Note: the PDK is modified. The flow below ran on IHP SG13G2 with a modified .lib file, in which the cells' delays, pin capacitances and power were randomly rescaled. The results are therefore not those of the original IHP SG13G2. The other PDK files (.lef, .gds, wire RC) are unchanged.

==> src/rtl/mplier_pkg.sv <==
// Shared types and helpers for the sequential radix-4 Booth multiplier.
package mplier_pkg;

  typedef enum logic [1:0] {
    IDLE = 2'd0,
    BUSY = 2'd1,
    DONE = 2'd2
  } state_t;

  // One radix-4 Booth digit: value is (neg ? -1 : +1) * (two ? 2 : 1) * A, or 0.
  typedef struct packed {
    logic neg;
    logic two;
    logic zero;
  } booth_digit_t;

  function automatic booth_digit_t booth_decode(input logic [2:0] bits);
    booth_digit_t d;
    d.zero = (bits == 3'b000) || (bits == 3'b111);
    d.two  = (bits == 3'b011) || (bits == 3'b100);
    d.neg  = bits[2] && !d.zero;
    return d;
  endfunction

  function automatic int mplier_iters(input int width);
    return width / 2 + 1;
  endfunction

  function automatic int mplier_cnt_w(input int width);
    return $clog2(mplier_iters(width) + 1);
  endfunction

endpackage

==> src/rtl/mplier_booth_pp.sv <==
// Radix-4 Booth partial-product generator: digit * A, sign-extended and
// shifted to weight 4^idx within the accumulator width.
module mplier_booth_pp
  import mplier_pkg::*;
#(
  parameter int WIDTH = 8,
  parameter int CW    = mplier_cnt_w(WIDTH)
) (
  input  logic [WIDTH+1:0]     a_ext,
  input  booth_digit_t         digit,
  input  logic [CW-1:0]        idx,
  output logic [2*WIDTH+3:0]   pp
);

  localparam int EW = WIDTH + 2;
  localparam int AW = 2 * WIDTH + 4;

  logic [EW:0]   mag;
  logic [AW-1:0] mag_ext;
  logic [AW-1:0] val;

  always_comb begin
    mag     = digit.two ? {a_ext, 1'b0} : {a_ext[EW-1], a_ext};
    mag_ext = {{(AW-EW-1){mag[EW]}}, mag};
    if (digit.zero) begin
      val = '0;
    end else if (digit.neg) begin
      val = -mag_ext;
    end else begin
      val = mag_ext;
    end
    pp = val << {idx, 1'b0};
  end

endmodule

==> src/rtl/mplier_seq.sv <==
// Sequential radix-4 Booth multiplier, WIDTH x WIDTH -> 2*WIDTH, signed or unsigned per op.
// Optional MPLIER_SEQ_EARLY_EXIT_EN: finish as soon as the remaining Booth digits are all zero.
module mplier_seq
  import mplier_pkg::*;
#(
  parameter int WIDTH = 8
) (
  input  logic                 clk,
  input  logic                 rst_n,
  input  logic                 in_valid,
  output logic                 in_ready,
  input  logic                 in_signed,
  input  logic [WIDTH-1:0]     a,
  input  logic [WIDTH-1:0]     b,
  output logic                 out_valid,
  input  logic                 out_ready,
  output logic [2*WIDTH-1:0]   product
);

  localparam int N  = mplier_iters(WIDTH);
  localparam int EW = WIDTH + 2;
  localparam int AW = 2 * WIDTH + 4;
  localparam int CW = mplier_cnt_w(WIDTH);
  localparam int MW = EW + 1;

  state_t         state;
  state_t         state_next;
  logic [EW-1:0]  a_ext;
  logic [MW-1:0]  mreg;
  logic [MW-1:0]  mreg_shift;
  logic [AW-1:0]  acc;
  logic [AW-1:0]  pp;
  logic [CW-1:0]  cnt;
  logic           last_iter;
  logic           early_exit;
  booth_digit_t   digit;

  // mreg holds {extended b, b[-1]}; its low three bits are always the current Booth window.
  assign digit      = booth_decode(mreg[2:0]);
  assign mreg_shift = {{2{mreg[MW-1]}}, mreg[MW-1:2]};
  assign last_iter  = (cnt == CW'(N - 1));

`ifdef MPLIER_SEQ_EARLY_EXIT_EN
  // Arithmetic shift replicates the top bit, so all-equal bits mean every later digit is zero.
  assign early_exit = (mreg_shift == '0) || (&mreg_shift);
`else
  assign early_exit = 1'b0;
`endif

  mplier_booth_pp #(
    .WIDTH (WIDTH),
    .CW    (CW)
  ) u_pp (
    .a_ext (a_ext),
    .digit (digit),
    .idx   (cnt),
    .pp    (pp)
  );

  always_ff @(posedge clk or negedge rst_n) begin
    if (!rst_n) begin
      state <= IDLE;
    end else begin
      state <= state_next;
    end
  end

  always_comb begin
    state_next = state;
    case (state)
      IDLE: if (in_valid) state_next = BUSY;
      BUSY: if (last_iter || early_exit) state_next = DONE;
      DONE: if (out_ready) state_next = IDLE;
      default: state_next = IDLE;
    endcase
  end

  always_ff @(posedge clk or negedge rst_n) begin
    if (!rst_n) begin
      a_ext <= '0;
      mreg  <= '0;
      acc   <= '0;
      cnt   <= '0;
    end else begin
      case (state)
        IDLE: begin
          if (in_valid) begin
            a_ext <= {{2{in_signed & a[WIDTH-1]}}, a};
            mreg  <= {{2{in_signed & b[WIDTH-1]}}, b, 1'b0};
            acc   <= '0;
            cnt   <= '0;
          end
        end
        BUSY: begin
          acc  <= acc + pp;
          mreg <= mreg_shift;
          cnt  <= cnt + CW'(1);
        end
        default: begin
        end
      endcase
    end
  end

  assign in_ready  = (state == IDLE);
  assign out_valid = (state == DONE);
  assign product   = acc[2*WIDTH-1:0];

endmodule

==> config.mk <==
export PLATFORM = ihp-sg13g2
export DESIGN_NAME = mplier_seq
export DESIGN_NICKNAME = d
export VERILOG_FILES = /design/src/rtl/mplier_pkg.sv /design/src/rtl/mplier_booth_pp.sv /design/src/rtl/mplier_seq.sv
export SDC_FILE = /design/constraint.sdc
export NUM_CORES = 1
export LEC_CHECK = 0
export BUFFER_PORTS_ARGS = -buffer_cell sg13g2_buf_4
export CAP_MARGIN = 10
export CORE_MARGIN = 20
export CORE_UTILIZATION = 50
export DETAILED_ROUTE_END_ITERATION = 6
export GPL_ROUTABILITY_DRIVEN = 0
export LIB_FILES = /design/modified/sg13g2_stdcell_typ_1p20V_25C.lib
export PLACE_DENSITY = 0.74
export SETUP_SLACK_MARGIN = 0.3
export SLEW_MARGIN = 0
export SYNTH_ARGS = -nofsm -noshare
export SYNTH_HDL_FRONTEND = slang
export SYNTH_HIERARCHICAL = 1
export SYNTH_SLANG_ARGS = --single-unit
==> constraint.sdc <==
create_clock -name clk -period 3.3 [get_ports clk]
set_clock_uncertainty 0.1 [all_clocks]
set_input_delay 0.33 -clock clk [delete_from_list [all_inputs] [get_ports clk]]
set_output_delay 0.33 -clock clk [all_outputs]
set_load 0.02 [all_outputs]
==> ihp-sg13g2_excerpts/config.mk <==
# Excerpt of ihp-sg13g2/config.mk
# The design's config.mk overrides what is set with ?=.
export DONT_USE_CELLS += \
sg13g2_lgcp_1 \
sg13g2_sighold \
sg13g2_slgcp_1 \
sg13g2_dfrbp_2
export CORE_MARGIN ?= 17.5
export PLACE_DENSITY ?= 0.65
export MIN_ROUTING_LAYER    ?= Metal2
export MAX_ROUTING_LAYER    ?= Metal5
==> ihp-sg13g2_excerpts/tech.lef <==
# Excerpt of ihp-sg13g2/lef/sg13g2_tech.lef
LAYER Metal1
  TYPE ROUTING ;
  DIRECTION HORIZONTAL ;
  PITCH 0.42 ;
  WIDTH 0.16 ;
END Metal1
LAYER Metal2
  TYPE ROUTING ;
  DIRECTION VERTICAL ;
  PITCH 0.48 ;
  WIDTH 0.20 ;
END Metal2
LAYER Metal3
  TYPE ROUTING ;
  DIRECTION HORIZONTAL ;
  PITCH 0.42 ;
  WIDTH 0.20 ;
END Metal3
LAYER Metal4
  TYPE ROUTING ;
  DIRECTION VERTICAL ;
  PITCH 0.48 ;
  WIDTH 0.20 ;
END Metal4
LAYER Metal5
  TYPE ROUTING ;
  DIRECTION HORIZONTAL ;
  PITCH 0.42 ;
  WIDTH 0.20 ;
END Metal5
# Excerpt of ihp-sg13g2/lef/sg13g2_stdcell.lef
SITE CoreSite
  CLASS CORE ;
  SIZE 0.48 BY 3.78 ;
END CoreSite
==> ihp-sg13g2_excerpts/setRC.tcl <==
# Excerpt of ihp-sg13g2/setRC.tcl
# Resistance in kohm and capacitance in pF, per um of wire. Final timing uses extracted values instead.
set_layer_rc -layer Metal2 -resistance 2.53519E-03 -capacitance 1.69121E-04
set_layer_rc -layer Metal3 -resistance 1.54329E-03 -capacitance 1.82832E-04
set_layer_rc -layer Metal4 -resistance 6.31424E-04 -capacitance 1.66454E-04
set_layer_rc -layer Metal5 -resistance 6.84051E-04 -capacitance 8.57431E-05
set_wire_rc -signal -resistance 2.07259E-03 -capacitance 1.73072E-04
set_wire_rc -clock -resistance 2.48603E-03 -capacitance 1.44812E-04
==> ihp-sg13g2_excerpts/modified/cells.lib <==
/* modified .lib (not the original values) */
/* Excerpt of the modified library that the flow read. Cells: for some kinds of gate, the type with
   the most total area after synthesis of the first run. It also covers part of the worst setup path
   after layout of the first run. Some of that path's arcs have their delay table, with only the
   index points near the path's slews and loads. Where several tables fit an arc's edges, the
   slowest sets its delay; tables that set no delay on this path are left out. Further tables are
   examples, with their first few index points only. Everything else is left out. */
/* /design/modified/sg13g2_stdcell_typ_1p20V_25C.lib (modified) */
library (sg13g2_stdcell_typ_1p20V_25C) {
  delay_model : table_lookup;
  capacitive_load_unit (1,pf);
  leakage_power_unit : "1pW";
  time_unit : "1ns";
  voltage_unit : "1V";
  input_threshold_pct_fall : 50;
  input_threshold_pct_rise : 50;
  nom_voltage : 1.2;
  output_threshold_pct_fall : 50;
  output_threshold_pct_rise : 50;
  slew_lower_threshold_pct_fall : 20;
  slew_lower_threshold_pct_rise : 20;
  slew_upper_threshold_pct_fall : 80;
  slew_upper_threshold_pct_rise : 80;
  power_lut_template (POWER_7x7ds1) {
    variable_1 : input_transition_time;
    variable_2 : total_output_net_capacitance;
  }
  lu_table_template (TIMING_DELAY_7x7ds1) {
    variable_1 : input_net_transition;
    variable_2 : total_output_net_capacitance;
  }
  power_lut_template (passive_POWER_7x1ds1) {
    variable_1 : input_transition_time;
  }
  cell (sg13g2_a21oi_1) {
    area : 9.072;
    cell_leakage_power : 65.2519;
    pin (Y) {
      direction : "output";
      function : "!((A1*A2)+B1)";
    }
    pin (A1) {
      direction : "input";
      capacitance : 0.00322489;
      rise_capacitance : 0.00319493;
      fall_capacitance : 0.00325485;
    }
    pin (A2) {
      direction : "input";
      capacitance : 0.00326295;
      rise_capacitance : 0.00331253;
      fall_capacitance : 0.00321338;
    }
    pin (B1) {
      direction : "input";
      capacitance : 0.00307977;
      rise_capacitance : 0.00315522;
      fall_capacitance : 0.00300434;
    }
  }
  cell (sg13g2_a221oi_1) {
    area : 14.5152;
    pin (Y) {
      direction : "output";
      function : "!((A1*A2)+(B1*B2)+C1)";
      timing () {
        related_pin : "A2";
        timing_sense : negative_unate;
        timing_type : combinational;
        when : "(A1 * B1 * !B2 * !C1)";
        cell_rise (TIMING_DELAY_7x7ds1) {
          index_1 ("0.0186, 0.0966");
          index_2 ("0.001, 0.0234, 0.039");
          values ( \
            "0.125738, 0.337376, 0.48284", \
            "0.157821, 0.370791, 0.516474" \
          );
        }
      }
    }
    pin (A1) {
      direction : "input";
      capacitance : 0.00317421;
      rise_capacitance : 0.00314714;
      fall_capacitance : 0.00320128;
    }
    pin (A2) {
      direction : "input";
      capacitance : 0.00321264;
      rise_capacitance : 0.00326431;
      fall_capacitance : 0.00316098;
    }
    pin (B1) {
      direction : "input";
      capacitance : 0.00312925;
      rise_capacitance : 0.00312034;
      fall_capacitance : 0.00313815;
    }
    pin (B2) {
      direction : "input";
      capacitance : 0.00323203;
      rise_capacitance : 0.00330122;
      fall_capacitance : 0.00316286;
    }
    pin (C1) {
      direction : "input";
      capacitance : 0.00305581;
      rise_capacitance : 0.00313871;
      fall_capacitance : 0.00297292;
    }
  }
  cell (sg13g2_and2_1) {
    area : 9.072;
    cell_leakage_power : 83.9421;
    pin (X) {
      direction : "output";
      function : "(A*B)";
    }
    pin (A) {
      direction : "input";
      capacitance : 0.0032799;
      rise_capacitance : 0.00328224;
      fall_capacitance : 0.00327755;
    }
    pin (B) {
      direction : "input";
      capacitance : 0.00327159;
      rise_capacitance : 0.00334045;
      fall_capacitance : 0.00320273;
    }
  }
  cell (sg13g2_and3_1) {
    area : 12.7008;
    pin (X) {
      direction : "output";
      function : "(A*B*C)";
      timing () {
        related_pin : "C";
        timing_sense : positive_unate;
        timing_type : combinational;
        cell_fall (TIMING_DELAY_7x7ds1) {
          index_1 ("0.0186, 0.0966");
          index_2 ("0.001, 0.0234");
          values ( \
            "0.0559911, 0.103524", \
            "0.0871544, 0.13527" \
          );
        }
      }
    }
    pin (A) {
      direction : "input";
      capacitance : 0.00327108;
      rise_capacitance : 0.00326189;
      fall_capacitance : 0.00328025;
    }
    pin (B) {
      direction : "input";
      capacitance : 0.00324359;
      rise_capacitance : 0.00329792;
      fall_capacitance : 0.00318925;
    }
    pin (C) {
      direction : "input";
      capacitance : 0.003254;
      rise_capacitance : 0.00332383;
      fall_capacitance : 0.00318417;
    }
  }
  cell (sg13g2_buf_1) {
    area : 7.2576;
    cell_leakage_power : 72.8092;
    pin (X) {
      direction : "output";
      function : "A";
    }
    pin (A) {
      direction : "input";
      capacitance : 0.00296504;
      rise_capacitance : 0.00300348;
      fall_capacitance : 0.00292661;
    }
  }
  cell (sg13g2_buf_2) {
    area : 9.072;
    pin (X) {
      direction : "output";
      function : "A";
      timing () {
        related_pin : "A";
        timing_sense : positive_unate;
        timing_type : combinational;
        cell_rise (TIMING_DELAY_7x7ds1) {
          index_1 ("0.0186, 0.0966, 0.174");
          index_2 ("0.001, 0.0468, 0.078");
          values ( \
            "0.0431726, 0.0971755, 0.130875", \
            "0.0720015, 0.126837, 0.160499", \
            "0.0906544, 0.14663, 0.180344" \
          );
        }
      }
    }
    pin (A) {
      direction : "input";
      capacitance : 0.00343123;
      rise_capacitance : 0.00348853;
      fall_capacitance : 0.00337393;
    }
  }
  cell (sg13g2_dfrbpq_1) {
    area : 48.9888;
    cell_leakage_power : 357.361;
    pin (Q) {
      direction : "output";
      function : "IQ";
    }
    pin (CLK) {
      direction : "input";
      capacitance : 0.0034621;
      rise_capacitance : 0.00371169;
      fall_capacitance : 0.00317091;
      internal_power () {
        rise_power (passive_POWER_7x1ds1) {
          index_1 ("0.0186, 0.0966, 0.174");
          values ( \
            "0.00894791, 0.00863501, 0.00865639" \
          );
        }
      }
    }
    pin (D) {
      direction : "input";
      capacitance : 0.00177452;
      rise_capacitance : 0.00176191;
      fall_capacitance : 0.00178715;
    }
    pin (RESET_B) {
      direction : "input";
      capacitance : 0.00635832;
      rise_capacitance : 0.00637074;
      fall_capacitance : 0.00634798;
    }
    ff (IQ,IQN) {
      clear : "RESET_B'";
      clocked_on : "CLK";
      next_state : "D";
    }
  }
  cell (sg13g2_dfrbpq_2) {
    area : 50.8032;
    pin (Q) {
      direction : "output";
      function : "IQ";
      timing () {
        related_pin : "CLK";
        timing_sense : non_unate;
        timing_type : rising_edge;
        cell_rise (TIMING_DELAY_7x7ds1) {
          index_1 ("0.0186, 0.0966");
          index_2 ("0.001, 0.0468");
          values ( \
            "0.128959, 0.184219", \
            "0.157872, 0.213124" \
          );
        }
      }
    }
    pin (CLK) {
      direction : "input";
      capacitance : 0.00347382;
      rise_capacitance : 0.00372384;
      fall_capacitance : 0.00318214;
    }
    pin (D) {
      direction : "input";
      capacitance : 0.0017791;
      rise_capacitance : 0.00176666;
      fall_capacitance : 0.00179155;
    }
    pin (RESET_B) {
      direction : "input";
      capacitance : 0.0064134;
      rise_capacitance : 0.00642635;
      fall_capacitance : 0.00640261;
    }
    ff (IQ,IQN) {
      clear : "RESET_B'";
      clocked_on : "CLK";
      next_state : "D";
    }
  }
  cell (sg13g2_inv_1) {
    area : 5.4432;
    cell_leakage_power : 50.4026;
    pin (Y) {
      direction : "output";
      function : "!(A)";
      timing () {
        related_pin : "A";
        timing_sense : negative_unate;
        timing_type : combinational;
        cell_rise (TIMING_DELAY_7x7ds1) {
          index_1 ("0.0186, 0.0966, 0.174");
          index_2 ("0.001, 0.0234, 0.039");
          values ( \
            "0.0133671, 0.055183, 0.0832891", \
            "0.0258917, 0.0827964, 0.112022", \
            "0.0321485, 0.10467, 0.137304" \
          );
        }
      }
    }
    pin (A) {
      direction : "input";
      capacitance : 0.0031542;
      rise_capacitance : 0.00321112;
      fall_capacitance : 0.00309728;
    }
  }
  cell (sg13g2_mux2_1) {
    area : 18.144;
    cell_leakage_power : 137.95;
    pin (X) {
      direction : "output";
      function : "(!S*A0)+(S*A1)";
      timing () {
        related_pin : "A0";
        timing_sense : positive_unate;
        timing_type : combinational;
        cell_fall (TIMING_DELAY_7x7ds1) {
          index_1 ("0.0186, 0.0966");
          index_2 ("0.001, 0.0234");
          values ( \
            "0.086495, 0.152738", \
            "0.114617, 0.181831" \
          );
        }
      }
    }
    pin (A0) {
      direction : "input";
      capacitance : 0.00347569;
      rise_capacitance : 0.00352876;
      fall_capacitance : 0.0034226;
    }
    pin (A1) {
      direction : "input";
      capacitance : 0.00360576;
      rise_capacitance : 0.00365862;
      fall_capacitance : 0.0035529;
    }
    pin (S) {
      direction : "input";
      capacitance : 0.00631289;
      rise_capacitance : 0.00637074;
      fall_capacitance : 0.00625504;
    }
  }
  cell (sg13g2_nand2_1) {
    area : 7.2576;
    cell_leakage_power : 84.4954;
    pin (Y) {
      direction : "output";
      function : "!(A*B)";
      timing () {
        related_pin : "B";
        timing_sense : negative_unate;
        timing_type : combinational;
        cell_fall (TIMING_DELAY_7x7ds1) {
          index_1 ("0.0186, 0.0966");
          index_2 ("0.001, 0.0234");
          values ( \
            "0.0231402, 0.0845955", \
            "0.0393983, 0.10894" \
          );
        }
      }
      internal_power () {
        related_pin : "B";
        rise_power (POWER_7x7ds1) {
          index_1 ("0.0186, 0.0966");
          index_2 ("0.001, 0.0234, 0.039");
          values ( \
            "0.00163043, 0.00175375, 0.00173312", \
            "0.00150292, 0.00163996, 0.00164431" \
          );
        }
      }
    }
    pin (A) {
      direction : "input";
      capacitance : 0.00346312;
      rise_capacitance : 0.00351317;
      fall_capacitance : 0.00341306;
    }
    pin (B) {
      direction : "input";
      capacitance : 0.00357374;
      rise_capacitance : 0.00371524;
      fall_capacitance : 0.00343224;
    }
  }
  cell (sg13g2_nor2_1) {
    area : 7.2576;
    cell_leakage_power : 71.3142;
    pin (Y) {
      direction : "output";
      function : "!(A+B)";
    }
    pin (A) {
      direction : "input";
      capacitance : 0.0040441;
      rise_capacitance : 0.0040062;
      fall_capacitance : 0.00408201;
    }
    pin (B) {
      direction : "input";
      capacitance : 0.00388235;
      rise_capacitance : 0.00398038;
      fall_capacitance : 0.0037843;
    }
  }
  cell (sg13g2_nor3_2) {
    area : 16.3296;
    pin (Y) {
      direction : "output";
      function : "!(A+B+C)";
      timing () {
        related_pin : "C";
        timing_sense : negative_unate;
        timing_type : combinational;
        cell_fall (TIMING_DELAY_7x7ds1) {
          index_1 ("0.174, 0.3294, 0.6408");
          index_2 ("0.001, 0.0468");
          values ( \
            "0.0451442, 0.129644", \
            "0.0562069, 0.17276", \
            "0.0697426, 0.235512" \
          );
        }
      }
    }
    pin (A) {
      direction : "input";
      capacitance : 0.00766039;
      rise_capacitance : 0.0075729;
      fall_capacitance : 0.00774788;
    }
    pin (B) {
      direction : "input";
      capacitance : 0.00764989;
      rise_capacitance : 0.0076477;
      fall_capacitance : 0.00765208;
    }
    pin (C) {
      direction : "input";
      capacitance : 0.00741056;
      rise_capacitance : 0.00763839;
      fall_capacitance : 0.00718272;
    }
  }
  cell (sg13g2_o21ai_1) {
    area : 9.072;
    cell_leakage_power : 155.767;
    pin (Y) {
      direction : "output";
      function : "!((A1+A2)*B1)";
      timing () {
        related_pin : "A1";
        timing_sense : negative_unate;
        timing_type : combinational;
        cell_fall (TIMING_DELAY_7x7ds1) {
          index_1 ("0.0966, 0.174");
          index_2 ("0.001, 0.0234");
          values ( \
            "0.0761407, 0.183617", \
            "0.0934814, 0.21455" \
          );
        }
      }
      internal_power () {
        related_pin : "B1";
        rise_power (POWER_7x7ds1) {
          index_1 ("0.0186, 0.0966, 0.174");
          index_2 ("0.001, 0.0234");
          values ( \
            "0.00119104, 0.00155222", \
            "0.00108318, 0.00138622", \
            "0.00118746, 0.00128449" \
          );
        }
      }
    }
    pin (A1) {
      direction : "input";
      capacitance : 0.00384357;
      rise_capacitance : 0.00394917;
      fall_capacitance : 0.00373797;
    }
    pin (A2) {
      direction : "input";
      capacitance : 0.00380828;
      rise_capacitance : 0.0040214;
      fall_capacitance : 0.00359517;
    }
    pin (B1) {
      direction : "input";
      capacitance : 0.00365898;
      rise_capacitance : 0.00376157;
      fall_capacitance : 0.00355639;
    }
  }
  cell (sg13g2_or2_1) {
    area : 9.072;
    pin (X) {
      direction : "output";
      function : "(A+B)";
      timing () {
        related_pin : "B";
        timing_sense : positive_unate;
        timing_type : combinational;
        cell_fall (TIMING_DELAY_7x7ds1) {
          index_1 ("0.0186, 0.0966, 0.174");
          index_2 ("0.001, 0.0234");
          values ( \
            "0.079135, 0.138731", \
            "0.108539, 0.168931", \
            "0.129393, 0.19118" \
          );
        }
      }
    }
    pin (A) {
      direction : "input";
      capacitance : 0.00367844;
      rise_capacitance : 0.00366436;
      fall_capacitance : 0.0036925;
    }
    pin (B) {
      direction : "input";
      capacitance : 0.00342271;
      rise_capacitance : 0.00349995;
      fall_capacitance : 0.00334545;
    }
  }
  cell (sg13g2_or3_1) {
    area : 12.7008;
    cell_leakage_power : 119.485;
    pin (X) {
      direction : "output";
      function : "(A+B+C)";
    }
    pin (A) {
      direction : "input";
      capacitance : 0.0038654;
      rise_capacitance : 0.00388117;
      fall_capacitance : 0.00384965;
    }
    pin (B) {
      direction : "input";
      capacitance : 0.00376617;
      rise_capacitance : 0.00382093;
      fall_capacitance : 0.00371141;
    }
    pin (C) {
      direction : "input";
      capacitance : 0.00358059;
      rise_capacitance : 0.00372409;
      fall_capacitance : 0.0034371;
    }
  }
  cell (sg13g2_xnor2_1) {
    area : 14.5152;
    cell_leakage_power : 126.599;
    pin (Y) {
      direction : "output";
      function : "!(A^B)";
      timing () {
        related_pin : "A";
        timing_sense : non_unate;
        timing_type : combinational;
        cell_rise (TIMING_DELAY_7x7ds1) {
          index_1 ("0.0186, 0.0966");
          index_2 ("0.001, 0.0234");
          values ( \
            "0.0407971, 0.139811", \
            "0.0614534, 0.163937" \
          );
        }
      }
    }
    pin (A) {
      direction : "input";
      capacitance : 0.00742076;
      rise_capacitance : 0.00746457;
      fall_capacitance : 0.00737695;
    }
    pin (B) {
      direction : "input";
      capacitance : 0.00671657;
      rise_capacitance : 0.00674469;
      fall_capacitance : 0.00668845;
    }
  }
}
# results with the modified .lib
# After elaboration in Yosys (flattened, before gate mapping)
# Cells that the tools add are included.
[totals] register_bits=45 out_inout_bits=18 wordCells=46
[op_classes] add_sub_neg=3 n_eq_ne=9 shifts=1 mux=13 bitwise=3 reduce_logical=11
[op_table] operator="$mux W20" n=3
[op_table] operator="$pmux W20 S2" n=1
[op_table] operator="$pmux W11 S2" n=1
[op_table] operator="$add A20 B20 Y20" n=1
[op_table] operator="$neg A20 Y20" n=1
[op_table] operator="$shl A20 B4 Y20" n=1
[op_table] operator="$mux W11" n=1
[op_table] operator="$eq A3 B3 Y1 const B" n=3
[op_table] operator="$mux W9" n=1
[op_table] operator="$mux W2" n=3
[op_table] operator="$pmux W2 S3" n=1
[op_table] operator="$pmux W3 S2" n=1
[op_table] operator="$reduce_and A3 Y1" n=2
[op_table] operator="$ne A2 B2 Y1 const B" n=2
[op_table] operator="$reduce_and A2 Y1" n=2
[op_table] operator="$add A3 B1 Y3 const B" n=1
[op_table] operator="$eq A3 B2 Y1 const B" n=1
[op_table] operator="$logic_not A3 Y1" n=1
[op_table] operator="$mux W3" n=1
[op_table] operator="$and A1 B1 Y1" n=2
[op_table] operator="$eq A2 B1 Y1 const B" n=1
[op_table] operator="$eq A2 B2 Y1 const B" n=1
[op_table] operator="$logic_not A2 Y1" n=1
[op_table] operator="$logic_or A1 B1 Y1" n=2
[op_table] operator="other kinds (5)" n=5

# Depth between registers and ports, before layout
# Gate-level depths: netlist of the first run.
[depth] depth_word=9 ltp_mapped=22 ltp_nobuf=20

# Modules after synthesis
# Netlist of the first run, hierarchy kept.
[by_module_without_submodules] module="mplier_seq" instances=1 cells_per_inst=326 area_per_inst_um2=4697.1 seq_area_each_um2=2008.5
[by_module_without_submodules] module="mplier_booth_pp" instances=1 cells_per_inst=183 area_per_inst_um2=1903.0 seq_area_each_um2=0.0

# Least setup slack after synthesis of the first run
# OpenSTA, ideal clock, no wires.
[synth_path] path_type="reg-to-reg" from="register mreg[0]" to="register acc[14]" setup_time_ns=0.091 t_arrival_ns=2.675 setup_slack_ns=0.434 stages_incl_launch_ff=21 cell_sequence="dfrbpq_1 nor2_1 nand2_1 o21ai_1 buf_4 buf_1 o21ai_1 a221oi_1 and2_1 a221oi_1 o21ai_1 nor3_1 o21ai_1 and4_2 a221oi_1 a221oi_1 o21ai_1 a221oi_1 o21ai_1 a21o_1 nand4_1"
[synth_rtl] item="from (decl)" line_no="mplier_seq.sv:29" rtl="logic [MW-1:0] mreg;"
[synth_rtl] item="from (signal assigned)" line_no="mplier_seq.sv:89" rtl="mreg <= {{2{in_signed & b[WIDTH-1]}}, b, 1'b0};"
[synth_rtl] item="from (signal assigned)" line_no="mplier_seq.sv:96" rtl="mreg <= mreg_shift;"
[synth_rtl] item="to (signal assigned)" line_no="mplier_seq.sv:95" rtl="acc <= acc + pp;"
[synth_rtl] item="to (decl)" line_no="mplier_seq.sv:31" rtl="logic [AW-1:0] acc;"

# The excerpt's cells in the synthesized netlist of the first run
[synth_cells_by_type] cell_type="dfrbpq_1" n=41 area_um2=2008.5
[synth_cells_by_type] cell_type="o21ai_1" n=77 area_um2=698.5
[synth_cells_by_type] cell_type="nand2_1" n=54 area_um2=391.9
[synth_cells_by_type] cell_type="a21oi_1" n=41 area_um2=372.0
[synth_cells_by_type] cell_type="mux2_1" n=17 area_um2=308.4
[synth_cells_by_type] cell_type="nor2_1" n=35 area_um2=254.0
[synth_cells_by_type] cell_type="and2_1" n=26 area_um2=235.9
[synth_cells_by_type] cell_type="a221oi_1" n=15 area_um2=217.7
[synth_cells_by_type] cell_type="inv_1" n=30 area_um2=163.3
[synth_cells_by_type] cell_type="buf_1" n=14 area_um2=101.6
[synth_cells_by_type] cell_type="xnor2_1" n=7 area_um2=101.6
[synth_cells_by_type] cell_type="and3_1" n=6 area_um2=76.2
[synth_cells_by_type] cell_type="or3_1" n=4 area_um2=50.8
[synth_cells_by_type] cell_type="or2_1" n=5 area_um2=45.4
[synth_cells_by_type] cell_type="buf_2" n=1 area_um2=9.1
[synth_cells_by_type] cell_type="other types (20)" n=136 area_um2=1565.2
[synth_cells_by_type] cell_type="total" n=509 area_um2=6600.1

# Cell delays on the worst setup path of the routed design of the first run
# With extracted wires. A load is pins plus wire; the timer also models wire resistance, so a delay can differ from the table's value at that load.
[layout_path_start] path_type="reg-to-reg" launch_clk_at_ns=0.1844
[layout_arcs] cell_type="dfrbpq_2" pins="CLK -> Q" edge_in_out="rise -> rise" input_wire_delay_ns=0.0000 input_transition_ns=0.0378 output_load_pF=0.0217 arc_delay_ns=0.1609 t_out_ns=0.3454
[layout_arcs] cell_type="nand2_1" pins="B -> Y" edge_in_out="rise -> fall" input_wire_delay_ns=0.0001 input_transition_ns=0.0431 output_load_pF=0.0093 arc_delay_ns=0.0518 t_out_ns=0.3973
[layout_arcs] cell_type="o21ai_1" pins="A2 -> Y" edge_in_out="fall -> rise" input_wire_delay_ns=0.0001 input_transition_ns=0.0433 output_load_pF=0.0051 arc_delay_ns=0.1011 t_out_ns=0.4984
[layout_arcs] cell_type="buf_2" pins="A -> X" edge_in_out="rise -> rise" input_wire_delay_ns=0.0000 input_transition_ns=0.0909 output_load_pF=0.0424 arc_delay_ns=0.1189 t_out_ns=0.6173
[layout_arcs] cell_type="buf_1" pins="A -> X" edge_in_out="rise -> rise" input_wire_delay_ns=0.0007 input_transition_ns=0.0737 output_load_pF=0.0052 arc_delay_ns=0.0658 t_out_ns=0.6838
[layout_arcs] cell_type="buf_2" pins="A -> X" edge_in_out="rise -> rise" input_wire_delay_ns=0.0000 input_transition_ns=0.0248 output_load_pF=0.0276 arc_delay_ns=0.0767 t_out_ns=0.7606
[layout_arcs] cell_type="mux2_1" pins="S -> X" edge_in_out="rise -> fall" input_wire_delay_ns=0.0004 input_transition_ns=0.0505 output_load_pF=0.0045 arc_delay_ns=0.1446 t_out_ns=0.9055
[layout_arcs] cell_type="o21ai_1" pins="A2 -> Y" edge_in_out="fall -> rise" input_wire_delay_ns=0.0000 input_transition_ns=0.0362 output_load_pF=0.0046 arc_delay_ns=0.0944 t_out_ns=0.9999
[layout_arcs] cell_type="a221oi_1" pins="C1 -> Y" edge_in_out="rise -> fall" input_wire_delay_ns=0.0000 input_transition_ns=0.0853 output_load_pF=0.0057 arc_delay_ns=0.0648 t_out_ns=1.0647
[layout_arcs] cell_type="buf_2" pins="A -> X" edge_in_out="fall -> fall" input_wire_delay_ns=0.0001 input_transition_ns=0.0928 output_load_pF=0.0136 arc_delay_ns=0.0868 t_out_ns=1.1516
[layout_arcs] cell_type="mux2_1" pins="A0 -> X" edge_in_out="fall -> fall" input_wire_delay_ns=0.0003 input_transition_ns=0.0268 output_load_pF=0.0146 arc_delay_ns=0.1298 t_out_ns=1.2817
[layout_arcs] cell_type="or2_1" pins="B -> X" edge_in_out="fall -> fall" input_wire_delay_ns=0.0001 input_transition_ns=0.0624 output_load_pF=0.0046 arc_delay_ns=0.1053 t_out_ns=1.3872
[layout_arcs] cell_type="o21ai_1" pins="B1 -> Y" edge_in_out="fall -> rise" input_wire_delay_ns=0.0000 input_transition_ns=0.0302 output_load_pF=0.0156 arc_delay_ns=0.0854 t_out_ns=1.4726
[layout_arcs] cell_type="nor3_2" pins="C -> Y" edge_in_out="rise -> fall" input_wire_delay_ns=0.0003 input_transition_ns=0.1938 output_load_pF=0.0218 arc_delay_ns=0.0867 t_out_ns=1.5596
[layout_arcs] cell_type="nor3_1" pins="C -> Y" edge_in_out="fall -> rise" input_wire_delay_ns=0.0002 input_transition_ns=0.0612 output_load_pF=0.0064 arc_delay_ns=0.0975 t_out_ns=1.6572
[layout_arcs] cell_type="o21ai_1" pins="A1 -> Y" edge_in_out="rise -> fall" input_wire_delay_ns=0.0001 input_transition_ns=0.1027 output_load_pF=0.0099 arc_delay_ns=0.1204 t_out_ns=1.7777
[layout_arcs] cell_type="buf_2" pins="A -> X" edge_in_out="fall -> fall" input_wire_delay_ns=0.0001 input_transition_ns=0.0838 output_load_pF=0.0100 arc_delay_ns=0.0797 t_out_ns=1.8575
[layout_arcs] cell_type="and3_1" pins="C -> X" edge_in_out="fall -> fall" input_wire_delay_ns=0.0000 input_transition_ns=0.0229 output_load_pF=0.0039 arc_delay_ns=0.0638 t_out_ns=1.9214
[layout_arcs] cell_type="a221oi_1" pins="A2 -> Y" edge_in_out="fall -> rise" input_wire_delay_ns=0.0000 input_transition_ns=0.0246 output_load_pF=0.0107 arc_delay_ns=0.2197 t_out_ns=2.1411
[layout_arcs] cell_type="a221oi_1" pins="B2 -> Y" edge_in_out="rise -> fall" input_wire_delay_ns=0.0001 input_transition_ns=0.2079 output_load_pF=0.0081 arc_delay_ns=0.1536 t_out_ns=2.2947
[layout_arcs] cell_type="o21ai_1" pins="A2 -> Y" edge_in_out="fall -> rise" input_wire_delay_ns=0.0002 input_transition_ns=0.1090 output_load_pF=0.0091 arc_delay_ns=0.1573 t_out_ns=2.4522
[layout_arcs] cell_type="a221oi_1" pins="B1 -> Y" edge_in_out="rise -> fall" input_wire_delay_ns=0.0001 input_transition_ns=0.1350 output_load_pF=0.0102 arc_delay_ns=0.1424 t_out_ns=2.5947
[layout_arcs] cell_type="o21ai_1" pins="A1 -> Y" edge_in_out="fall -> rise" input_wire_delay_ns=0.0000 input_transition_ns=0.1153 output_load_pF=0.0139 arc_delay_ns=0.2014 t_out_ns=2.7961
[layout_arcs] cell_type="a21o_1" pins="B1 -> X" edge_in_out="rise -> rise" input_wire_delay_ns=0.0002 input_transition_ns=0.1770 output_load_pF=0.0050 arc_delay_ns=0.1286 t_out_ns=2.9249
[layout_arcs] cell_type="nand4_1" pins="C -> Y" edge_in_out="rise -> fall" input_wire_delay_ns=0.0000 input_transition_ns=0.0408 output_load_pF=0.0054 arc_delay_ns=0.0801 t_out_ns=3.0050
[layout_capture] t_arrival_ns=3.0051 required_time_ns=3.2893 setup_slack_ns=0.2842

# results with the modified .lib
==> qor.txt, run 1 <==
outcome -> complete, no violations
CTS Buf Count -> 9
Reg-to-Reg Start -> mreg[1]$_DFFE_PN0P_
Fmax -> 0.332 GHz
final worst path period share -> 91.4%
max-fanout violation count -> 0
Worst Path Max Fanout -> 5
# diodes -> 0
Slew @ Worst Pin -> 0.383 ns
standard-cell row count -> 29
clock latency on the worst-skew pair -> 0.19 ns
Die X -> 154 µm
WP data required -> 3.29 ns
share of cells above drive strength 1 -> 14.6%
RSZ-0062 raised after global routing -> yes
Worst setup startpoint -> mreg[1]$_DFFE_PN0P_
synthesized area -> 6540 µm²
clock sinks -> 41
Die Area -> 23,800 µm²
Finish-stage setup viols -> 0
Min-Delay Path Class -> reg -> reg
drt via density -> 6.61
H-tree depth -> 3
crit path kind -> reg -> reg
Remaining Overflow, GRT -> 0
Final ANT Viol Nets -> 0
tap cell count -> 0
Setup crit start kind -> register
Max-cap violations -> 0
cells on worst reg2reg path -> 24
Die Ht -> 154 µm
Tmin final -> 3.02 ns
Routed Metal2 length -> 6.99 mm
num ports -> 39
Nets -> 620
setup TNS -> 0 ns
Post-CTS Hold Fix Bufs -> 0
post-route DRC violation count -> 0
Fin. Hold Viols -> 0
largest net degree at the start of global routing -> 9
CTS Buffer Depth -> 2
Clock Root Buffer -> buf_4
r2r setup slk -> 0.28 ns
Worst EP arrival -> 3.01 ns
Post-Syn Instances -> 502
Initial Util -> 52.4%
Tot GR Track Use -> 7.76%
Metal4 WL -> 863 µm
Detailed Place HPWL -> 10.5 mm
CTS tree -> done
worst rel slew slack -> 84.7%
IO buf count -> 38
CP Capture Type -> register
antenna violations before repair -> 0
Slew Viols, Final -> 0
DR vias -> 3,991
WL final -> 13.7 mm
number of global-route vias before repair -> 3,686
DR WL/cell -> 22.7 µm
Syn Area/Cell -> 13.0 µm²
drt pass-1 iters -> 4
Core Footprint -> 12,500 µm²
crit path to -> acc[14]$_DFFE_PN0P_
Area growth syn-to-layout -> 17.3%
synth warn -> 4
Worst R2R End -> acc[14]$_DFFE_PN0P_
syn nets -> 523
initial drt markers -> 335
Metal3 WL post-DR -> 5.86 mm
global-route wire length before repair -> 22.0 mm
Reg clk slew, reported paths -> 0.04 ns
-- metrics by stage --
| stage | setup slack, ns | cells | util (%) | instance area, µm² | hold slack, ns |
|---|---|---|---|---|---|
| 6_report | 0.284 | 604 | 61.5 | 7670 | 0.128 |
| 3_3_place_gp | 0.309 | 567 | 57.8 | 7210 | 0.119 |
| 3_5_place_dp | 0.173 | 567 | 57.8 | 7210 | 0.122 |
| 5_1_grt | 0.0719 | 604 | 61.5 | 7670 | 0.151 |
| 2_1_floorplan | 0.460 | 502 | - | 6540 | 0.110 |
| 4_1_cts | 0.318 | 585 | 59.7 | 7440 | 0.133 |
-- layout by cell type, fill, tap and decap left out, types with 5 or more instances in the layout --
cell type and n:
o21ai_1 77, buf_1 58, nand2_1 54, buf_4 47, dfrbpq_1 38, a21oi_1 35
nor2_1 32, inv_1 30, and2_1 25, nor3_1 19, mux2_1 17, a22oi_1 17
buf_2 16, a21o_1 15, a221oi_1 15, nand3b_1 13, nand3_1 12, nand2b_1 10
nor2b_1 9, nand4_1 9, xnor2_1 7, and3_1 6, or2_1 5, xor2_1 5
-- registers in the layout, summed over array words and instances (netlist names) --
signal	cells
acc	16
mreg	11
a_ext	9
state	2
cnt	3
-- timing repair --
item | in CTS | in global routing
setup buffers | 2 | 19
cloned | 0 | 0
resized for setup | 2 | 18
endpoints found under the hold margin | 0 | 0
setup endpoints to repair | 4 | 7
pin swaps | 1 | 21
-- worst max-delay path, cell delays in order, from the launching register on --
cell and delay [ns]:
dfrbpq_2 0.16, nand2_1 0.05, o21ai_1 0.10, buf_2 0.12, buf_1 0.07, buf_2 0.08, mux2_1 0.14, o21ai_1 0.09
a221oi_1 0.06, buf_2 0.09, mux2_1 0.13, or2_1 0.11, o21ai_1 0.09, nor3_2 0.09, nor3_1 0.10, o21ai_1 0.12
buf_2 0.08, and3_1 0.06, a221oi_1 0.22, a221oi_1 0.15, o21ai_1 0.16, a221oi_1 0.14, o21ai_1 0.20, a21o_1 0.13
nand4_1 0.08
-- layout make-up --
class	count	area (µm²)
Clock buffer	16	194
Timing Repair Buffer	108	1120
Sequential cell	41	2010
Fill cell	692	4800
Multi-Input combinational cell	408	4160
Inverter	31	171
-- worst min path at each step --
stage | slack (ns) | startpoint | depth (start not counted) | end
2_1_floorplan | 0.11 | mreg[3]$_DFFE_PN0P_ | 2 | mreg[3]$_DFFE_PN0P_
3_3_place_gp | 0.12 | mreg[6]$_DFFE_PN0P_ | 2 | mreg[6]$_DFFE_PN0P_
3_5_place_dp | 0.12 | mreg[3]$_DFFE_PN0P_ | 2 | mreg[3]$_DFFE_PN0P_
4_1_cts | 0.13 | mreg[7]$_DFFE_PN0P_ | 2 | mreg[7]$_DFFE_PN0P_
5_1_grt | 0.15 | mreg[5]$_DFFE_PN0P_ | 2 | mreg[5]$_DFFE_PN0P_
6_report | 0.13 | mreg[7]$_DFFE_PN0P_ | 2 | mreg[7]$_DFFE_PN0P_
-- metal layers --
metal / global-route usage, % / vias to the layer above / share of wire [%]
Metal5: 0 / - / 0.051
Metal4: 0.0771 / 4 / 6.3
Metal3: 11.8 / 161 / 43
Metal2: 20.2 / 1802 / 51
Metal1: - / 2024 / -
Power of run 1 is not shown: default switching activity piles up to over one toggle a cycle in this logic, so the estimate is an artifact.
==> run 2, diff against run 1 <==
SYNTH_HIERARCHICAL = not set   (was 1)
# results with the modified .lib
==> qor.txt, run 2 <==
outcome -> complete, no violations
Fmax -> 0.349 GHz (+5.2%)
global-route wire length before repair -> 25.5 mm (+15%)
CP Capture Type -> register
clock sinks -> 41 (unchanged)
share of cells above drive strength 1 -> 11.4% (-3.1 points)
IO buf count -> 38 (unchanged)
Primary FF master, synth -> dfrbpq_1
Fin. Hold Viols -> 0 (unchanged)
Syn Area/Cell -> 12.6 µm² (-2.9%)
Worst Path Max Fanout -> 8 (+3)
drt pass-1 iters -> 5 (+1)
Die X -> 160 µm (+3.4%)
synth warn -> 1 (-3)
Hold Path Origin -> mreg[3]$_DFFE_PN0P_
post-synth top area share -> 28.1%
synthesized area -> 7150 µm² (+9.3%)
DR WL/cell -> 25.4 µm (+12%)
fill cell count -> 787 (+14%)
Worst EP arrival -> 2.87 ns (-0.14 ns)
Largest Register -> acc
Initial Util -> 52.9% (+0.49 points)
Final ANT Viol Nets -> 0 (unchanged)
syn nets -> 586 (+12%)
Core Footprint -> 13,500 µm² (+8.2%)
Slew Viols, Final -> 0 (unchanged)
Reg clk slew, reported paths -> 0.05 ns (about the same)
WHS Path Cells -> 2 (unchanged)
DR vias -> 4,467 (+12%)
Nets -> 663 (+6.9%)
Detailed Place HPWL -> 12.5 mm (+19%)
Remaining Overflow, GRT -> 0 (unchanged)
Finish-stage setup viols -> 0 (unchanged)
tap cell count -> 0 (unchanged)
# diodes -> 0 (unchanged)
crit path kind -> reg -> reg
RSZ-0062 raised after global routing -> no
CTS tree -> done
Hold Path Sink -> mreg[3]$_DFFE_PN0P_
clock latency on the worst-skew pair -> 0.19 ns (about the same)
Area growth syn-to-layout -> 12.5%
Clock Root Buffer -> buf_4
max FFs per register -> 16 (unchanged)
post-route DRC violation count -> 0 (unchanged)
Min-Delay Path Class -> reg -> reg
number of global-route vias before repair -> 4,191 (+14%)
Metal3 WL post-DR -> 7.02 mm (+20%)
cell taking the most area after synthesis -> dfrbpq_1
Metal4 WL -> 907 µm (+5.1%)
antenna violations before repair -> 0 (unchanged)
Reg-to-Reg Start -> mreg[1]$_DFFE_PN0P_
max-fanout violation count -> 0 (unchanged)
Die Ht -> 160 µm (+3.4%)
most frequent cells in the layout -> o21ai_1, buf_1, nand2_1
num ports -> 39 (unchanged)
WL final -> 16.4 mm (+20%)
standard-cell row count -> 30 (+3.4%)
WP data required -> 3.30 ns (about the same)
setup TNS -> 0 ns (unchanged)
Slew @ Worst Pin -> 0.332 ns (-0.0512 ns)
Synth cell types -> 33
final worst path period share -> 86.9% (-4.5 points)
CTS Buffer Depth -> 2 (unchanged)
Worst R2R End -> acc[11]$_DFFE_PN0P_
most frequent cells after synthesis -> o21ai_1, nand2_1, nor2_1
Tmin final -> 2.87 ns (-0.149 ns)
largest cells by area after synthesis -> dfrbpq_1, o21ai_1, nand2_1
register bit total from synthesis -> 41
cells on worst reg2reg path -> 21 (-13%)
initial drt markers -> 353 (+5.4%)
Die Area -> 25,500 µm² (+6.8%)
CTS Buf Count -> 9 (unchanged)
Setup crit start kind -> register
Tot GR Track Use -> 8.34% (+0.58 points)
r2r setup slk -> 0.43 ns (+0.15 ns)
H-tree depth -> 3 (unchanged)
worst rel slew slack -> 86.8% (+2.0 points)
Post-CTS Hold Fix Bufs -> 0 (unchanged)
commonest non-fill, non-tap cell in the layout -> o21ai_1
drt via density -> 6.90 (+4.5%)
share of the yosys chip area belonging to registers -> 28.1%
largest net degree at the start of global routing -> 9 (unchanged)
Post-Syn Instances -> 565 (+13%)
biggest regs -> acc (16), mreg (11), a_ext (9)
Routed Metal2 length -> 8.46 mm (+21%)
Max-cap violations -> 0 (unchanged)
top-count cell post-synth -> o21ai_1
run 2: worst max path at each step:
| stage | startpoint | endpoint | slack [ns] | cells after the start |
|---|---|---|---|---|
| after global routing | mreg[1]$_DFFE_PN0P_ | acc[11]$_DFFE_PN0P_ | 0.28 | 21 |
| after global placement | mreg[2]$_DFFE_PN0P_ | acc[15]$_DFFE_PN0P_ | 0.33 | 16 |
| final | mreg[1]$_DFFE_PN0P_ | acc[11]$_DFFE_PN0P_ | 0.43 | 21 |
| after detailed placement | mreg[2]$_DFFE_PN0P_ | acc[15]$_DFFE_PN0P_ | 0.25 | 16 |
| after CTS | mreg[1]$_DFFE_PN0P_ | acc[11]$_DFFE_PN0P_ | 0.31 | 15 |
| after floorplan | mreg[0]$_DFFE_PN0P_ | acc[11]$_DFFE_PN0P_ | 0.80 | 16 |
run 2: per-layer routing:
layer | vias to the layer above | GRT usage, % | part of all wire [%]
Metal5 | - | 0 | 0.21
Metal4 | 4 | 0.390 | 5.5
Metal3 | 194 | 12.9 | 43
Metal2 | 2057 | 21.1 | 51
Metal1 | 2212 | - | -
run 2: critical path: stages, from the launching register on:
cell and delay (ns):
dfrbpq_1 0.22, buf_1 0.15, xor2_1 0.14, buf_1 0.13, and3_1 0.14, o21ai_1 0.09
nor3_1 0.17, a221oi_1 0.14, buf_2 0.10, buf_1 0.06, buf_1 0.05, nand2b_1 0.06
a21o_2 0.16, o21ai_1 0.05, buf_2 0.10, a22oi_1 0.12, buf_1 0.09, o21ai_1 0.20
a21o_2 0.21, a22oi_1 0.10, mux2_1 0.14, nand3b_1 0.05
run 2: stage by stage:
| step | utilization [%] | worst slack (ns) | hold slack (ns) | cells | area (µm²) |
|---|---|---|---|---|---|
| 5_1_grt | 59.5 | 0.278 | 0.146 | 647 | 8040 |
| 3_5_place_dp | 56.3 | 0.248 | 0.122 | 601 | 7600 |
| 6_report | 59.5 | 0.433 | 0.132 | 647 | 8040 |
| 4_1_cts | 58.0 | 0.313 | 0.131 | 622 | 7830 |
| 3_3_place_gp | 56.3 | 0.326 | 0.118 | 601 | 7600 |
| 2_1_floorplan | - | 0.800 | 0.110 | 565 | 7150 |
run 2: final cells by class:
type                            count  area [µm²]  area share, %
Clock buffer                       16         194           2.42
Sequential cell                    41        2010           25.0
Inverter                           26         142           1.76
Timing Repair Buffer              114        1120           14.0
Multi-Input combinational cell    450        4570           56.8
run 2: what timing repair did:
action                     in CTS  in global routing
setup endpoints to repair       2                  7
pin swaps                       2                 13
setup buffers                   5                 25
gates resized for setup         0                  3
run 2: cell families after synthesis:
group | after synthesis | synth area share, %
AND/OR/NAND/NOR | 246 | 31.1
AO/OA/AOI/OAI | 173 | 25.4
buffers and inverters | 74 | 8.03
flip-flops | 41 | 28.1
multiplexers | 20 | 5.08
XOR/XNOR | 11 | 2.23
Power of run 2 is left out for the same reason.
==> run 3, diff against run 2 <==
CELL_PAD_IN_SITES_DETAIL_PLACEMENT = 0   (was not set)
CELL_PAD_IN_SITES_GLOBAL_PLACEMENT = 1   (was not set)
CORE_UTILIZATION = 47   (was 50)
PLACE_DENSITY = 0.87   (was 0.74)
# results with the modified .lib
==> qor.txt, run 3 (synthesis gave the netlist of run 2 again) <==
Fmax -> 0.347 GHz (-0.47%)
Tmin final -> 2.88 ns (+0.0134 ns)
Clock Root Buffer -> buf_4
Initial Util -> 49.6% (-3.3 points)
H-tree depth -> 3 (unchanged)
clock latency on the worst-skew pair -> 0.19 ns (about the same)
Nets -> 657 (-0.90%)
tap cell count -> 0 (unchanged)
delay of the slowest cell on the worst path -> 0.27 ns (+0.05 ns)
# diodes -> 0 (unchanged)
cells on worst reg2reg path -> 17 (-19%)
Remaining Overflow, GRT -> 0 (unchanged)
standard-cell row count -> 31 (+3.3%)
CP Cell Sequence -> buf_1 -> nand2_2 -> a221oi_1 -> nand4_1 -> a22oi_1 -> buf_2 -> o21ai_1 -> mux2_1 -> a221oi_1 -> o21ai_1 -> a22oi_1 -> buf_2 -> nor4_1 -> nor4_2 -> o21ai_1 -> a21o_1 -> a221oi_1
WHS Path Cells -> 2 (unchanged)
Area growth syn-to-layout -> 11.7%
Final ANT Viol Nets -> 0 (unchanged)
biggest regs -> acc (16), mreg (11), a_ext (9)
Worst EP arrival -> 2.86 ns (about the same)
drt via density -> 6.94 (+0.48%)
max FFs per register -> 16 (unchanged)
global-route wire length before repair -> 25.5 mm (+0.20%)
drt pass-1 iters -> 4 (-1)
CTS tree -> done
CTS Buffer Depth -> 2 (unchanged)
CP Capture Type -> register
initial drt markers -> 262 (-26%)
Detailed Place HPWL -> 12.4 mm (-1.1%)
Reg clk slew, reported paths -> 0.04 ns (about the same)
final worst path period share -> 87.3% (+0.41 points)
number of global-route vias before repair -> 4,185 (-0.14%)
num ports -> 39 (unchanged)
Worst Path Max Fanout -> 8 (unchanged)
Largest Register -> acc
Fin. Hold Viols -> 0 (unchanged)
Slew @ Worst Pin -> 0.389 ns (+0.0575 ns)
clock sinks -> 41 (unchanged)
worst rel slew slack -> 84.5% (-2.3 points)
Setup crit start kind -> register
Die Ht -> 163 µm (+2.4%)
WL final -> 15.9 mm (-2.9%)
RSZ-0062 raised after global routing -> yes
outcome -> complete, no violations
CTS Buf Count -> 9 (unchanged)
WP data required -> 3.28 ns (-0.02 ns)
Post-CTS Hold Fix Bufs -> 0 (unchanged)
commonest non-fill, non-tap cell in the layout -> o21ai_1
Max-cap violations -> 0 (unchanged)
Core Footprint -> 14,400 µm² (+6.7%)
Tot GR Track Use -> 8.13% (-0.21 points)
most frequent cells in the layout -> o21ai_1, buf_1, nand2_1
post-route DRC violation count -> 0 (unchanged)
DR WL/cell -> 24.9 µm (-2.0%)
largest net degree at the start of global routing -> 9 (unchanged)
DR vias -> 4,447 (-0.45%)
Min-Delay Path Class -> reg -> reg
antenna violations before repair -> 0 (unchanged)
Max stage delay cell, worst path -> a221oi_1
Die Area -> 26,700 µm² (+4.8%)
Finish-stage setup viols -> 0 (unchanged)
Slew Viols, Final -> 0 (unchanged)
max-fanout violation count -> 0 (unchanged)
IO buf count -> 38 (unchanged)
setup TNS -> 0 ns (unchanged)
fill cell count -> 852 (+8.3%)
crit path kind -> reg -> reg
share of cells above drive strength 1 -> 10.5% (-0.98 points)
Die X -> 163 µm (+2.4%)
run 3: cell types whose count changed in the layout (fill, tap and decap cells not counted):
| cell | before | now |
|---|---|---|
| a21o_1 | 19 | 20 |
| mux2_2 | 1 | 0 |
| buf_2 | 19 | 14 |
| a21o_2 | 3 | 2 |
| mux2_1 | 19 | 20 |
| buf_1 | 64 | 63 |
run 3: path summary, 6_finish.rpt:
check	startpoint	endpoint	slack, ns
min in group asynchronous	rst_n	acc[13]$_DFFE_PN0P_	0.18
worst min-delay path	mreg[5]$_DFFE_PN0P_	mreg[5]$_DFFE_PN0P_	0.13
worst max register to register	mreg[0]$_DFFE_PN0P_	acc[15]$_DFFE_PN0P_	0.42
worst max-delay path	mreg[0]$_DFFE_PN0P_	acc[15]$_DFFE_PN0P_	0.42
worst min register to register	mreg[5]$_DFFE_PN0P_	mreg[5]$_DFFE_PN0P_	0.13
max in group asynchronous	rst_n	a_ext[5]$_DFFE_PN0P_	2.31
run 3: area by class of cell:
class                           count  area, µm²  area share, %
Clock buffer                       16        194           2.43
Timing Repair Buffer              108       1070           13.4
Multi-Input combinational cell    450       4560           57.2
Inverter                           26        142           1.77
Sequential cell                    41       2010           25.2
run 3: worst max-delay path: cells and delay by family, from the launching register on:
kind / cells / cell delay (ns)
AOI/OAI and AO/OA: 9 / 1.48
buffers and inverters: 3 / 0.34
DFF: 1 / 0.17
muxes: 1 / 0.19
and+or+nand+nor: 4 / 0.48
run 3: timing repair:
action / CTS / global route
endpoints found under the hold margin: 0 / 0
gates resized for setup: 0 / 0
setup endpoints to repair: 2 / 6
setup buffers: 6 / 18
pin swaps: 1 / 10
run 3: per-layer routing:
layer / routed length (µm) / global-route usage (%) / up-vias / part of all wire [%]
Metal1: - / - / 2204 / -
Metal2: 8020 / 20.0 / 2049 / 50
Metal3: 7210 / 13.3 / 189 / 45
Metal4: 693 / 0.0345 / 5 / 4.3
Metal5: 16 / 0 / - / 0.10
run 3: through the flow:
| step | cells | utilization, % | setup WS (ns) | hold slack (ns) | cell area, µm² |
|---|---|---|---|---|---|
| final | 641 | 55.4 | 0.419 | 0.130 | 7980 |
| after global routing | 641 | 55.4 | 0.196 | 0.144 | 7980 |
| after CTS | 623 | 54.4 | 0.318 | 0.130 | 7840 |
| after detailed placement | 601 | 52.8 | 0.237 | 0.121 | 7600 |
| after global placement | 601 | 52.8 | 0.347 | 0.116 | 7600 |
| after floorplan | 565 | - | 0.800 | 0.110 | 7150 |
Power of run 3 is left out for the same reason.
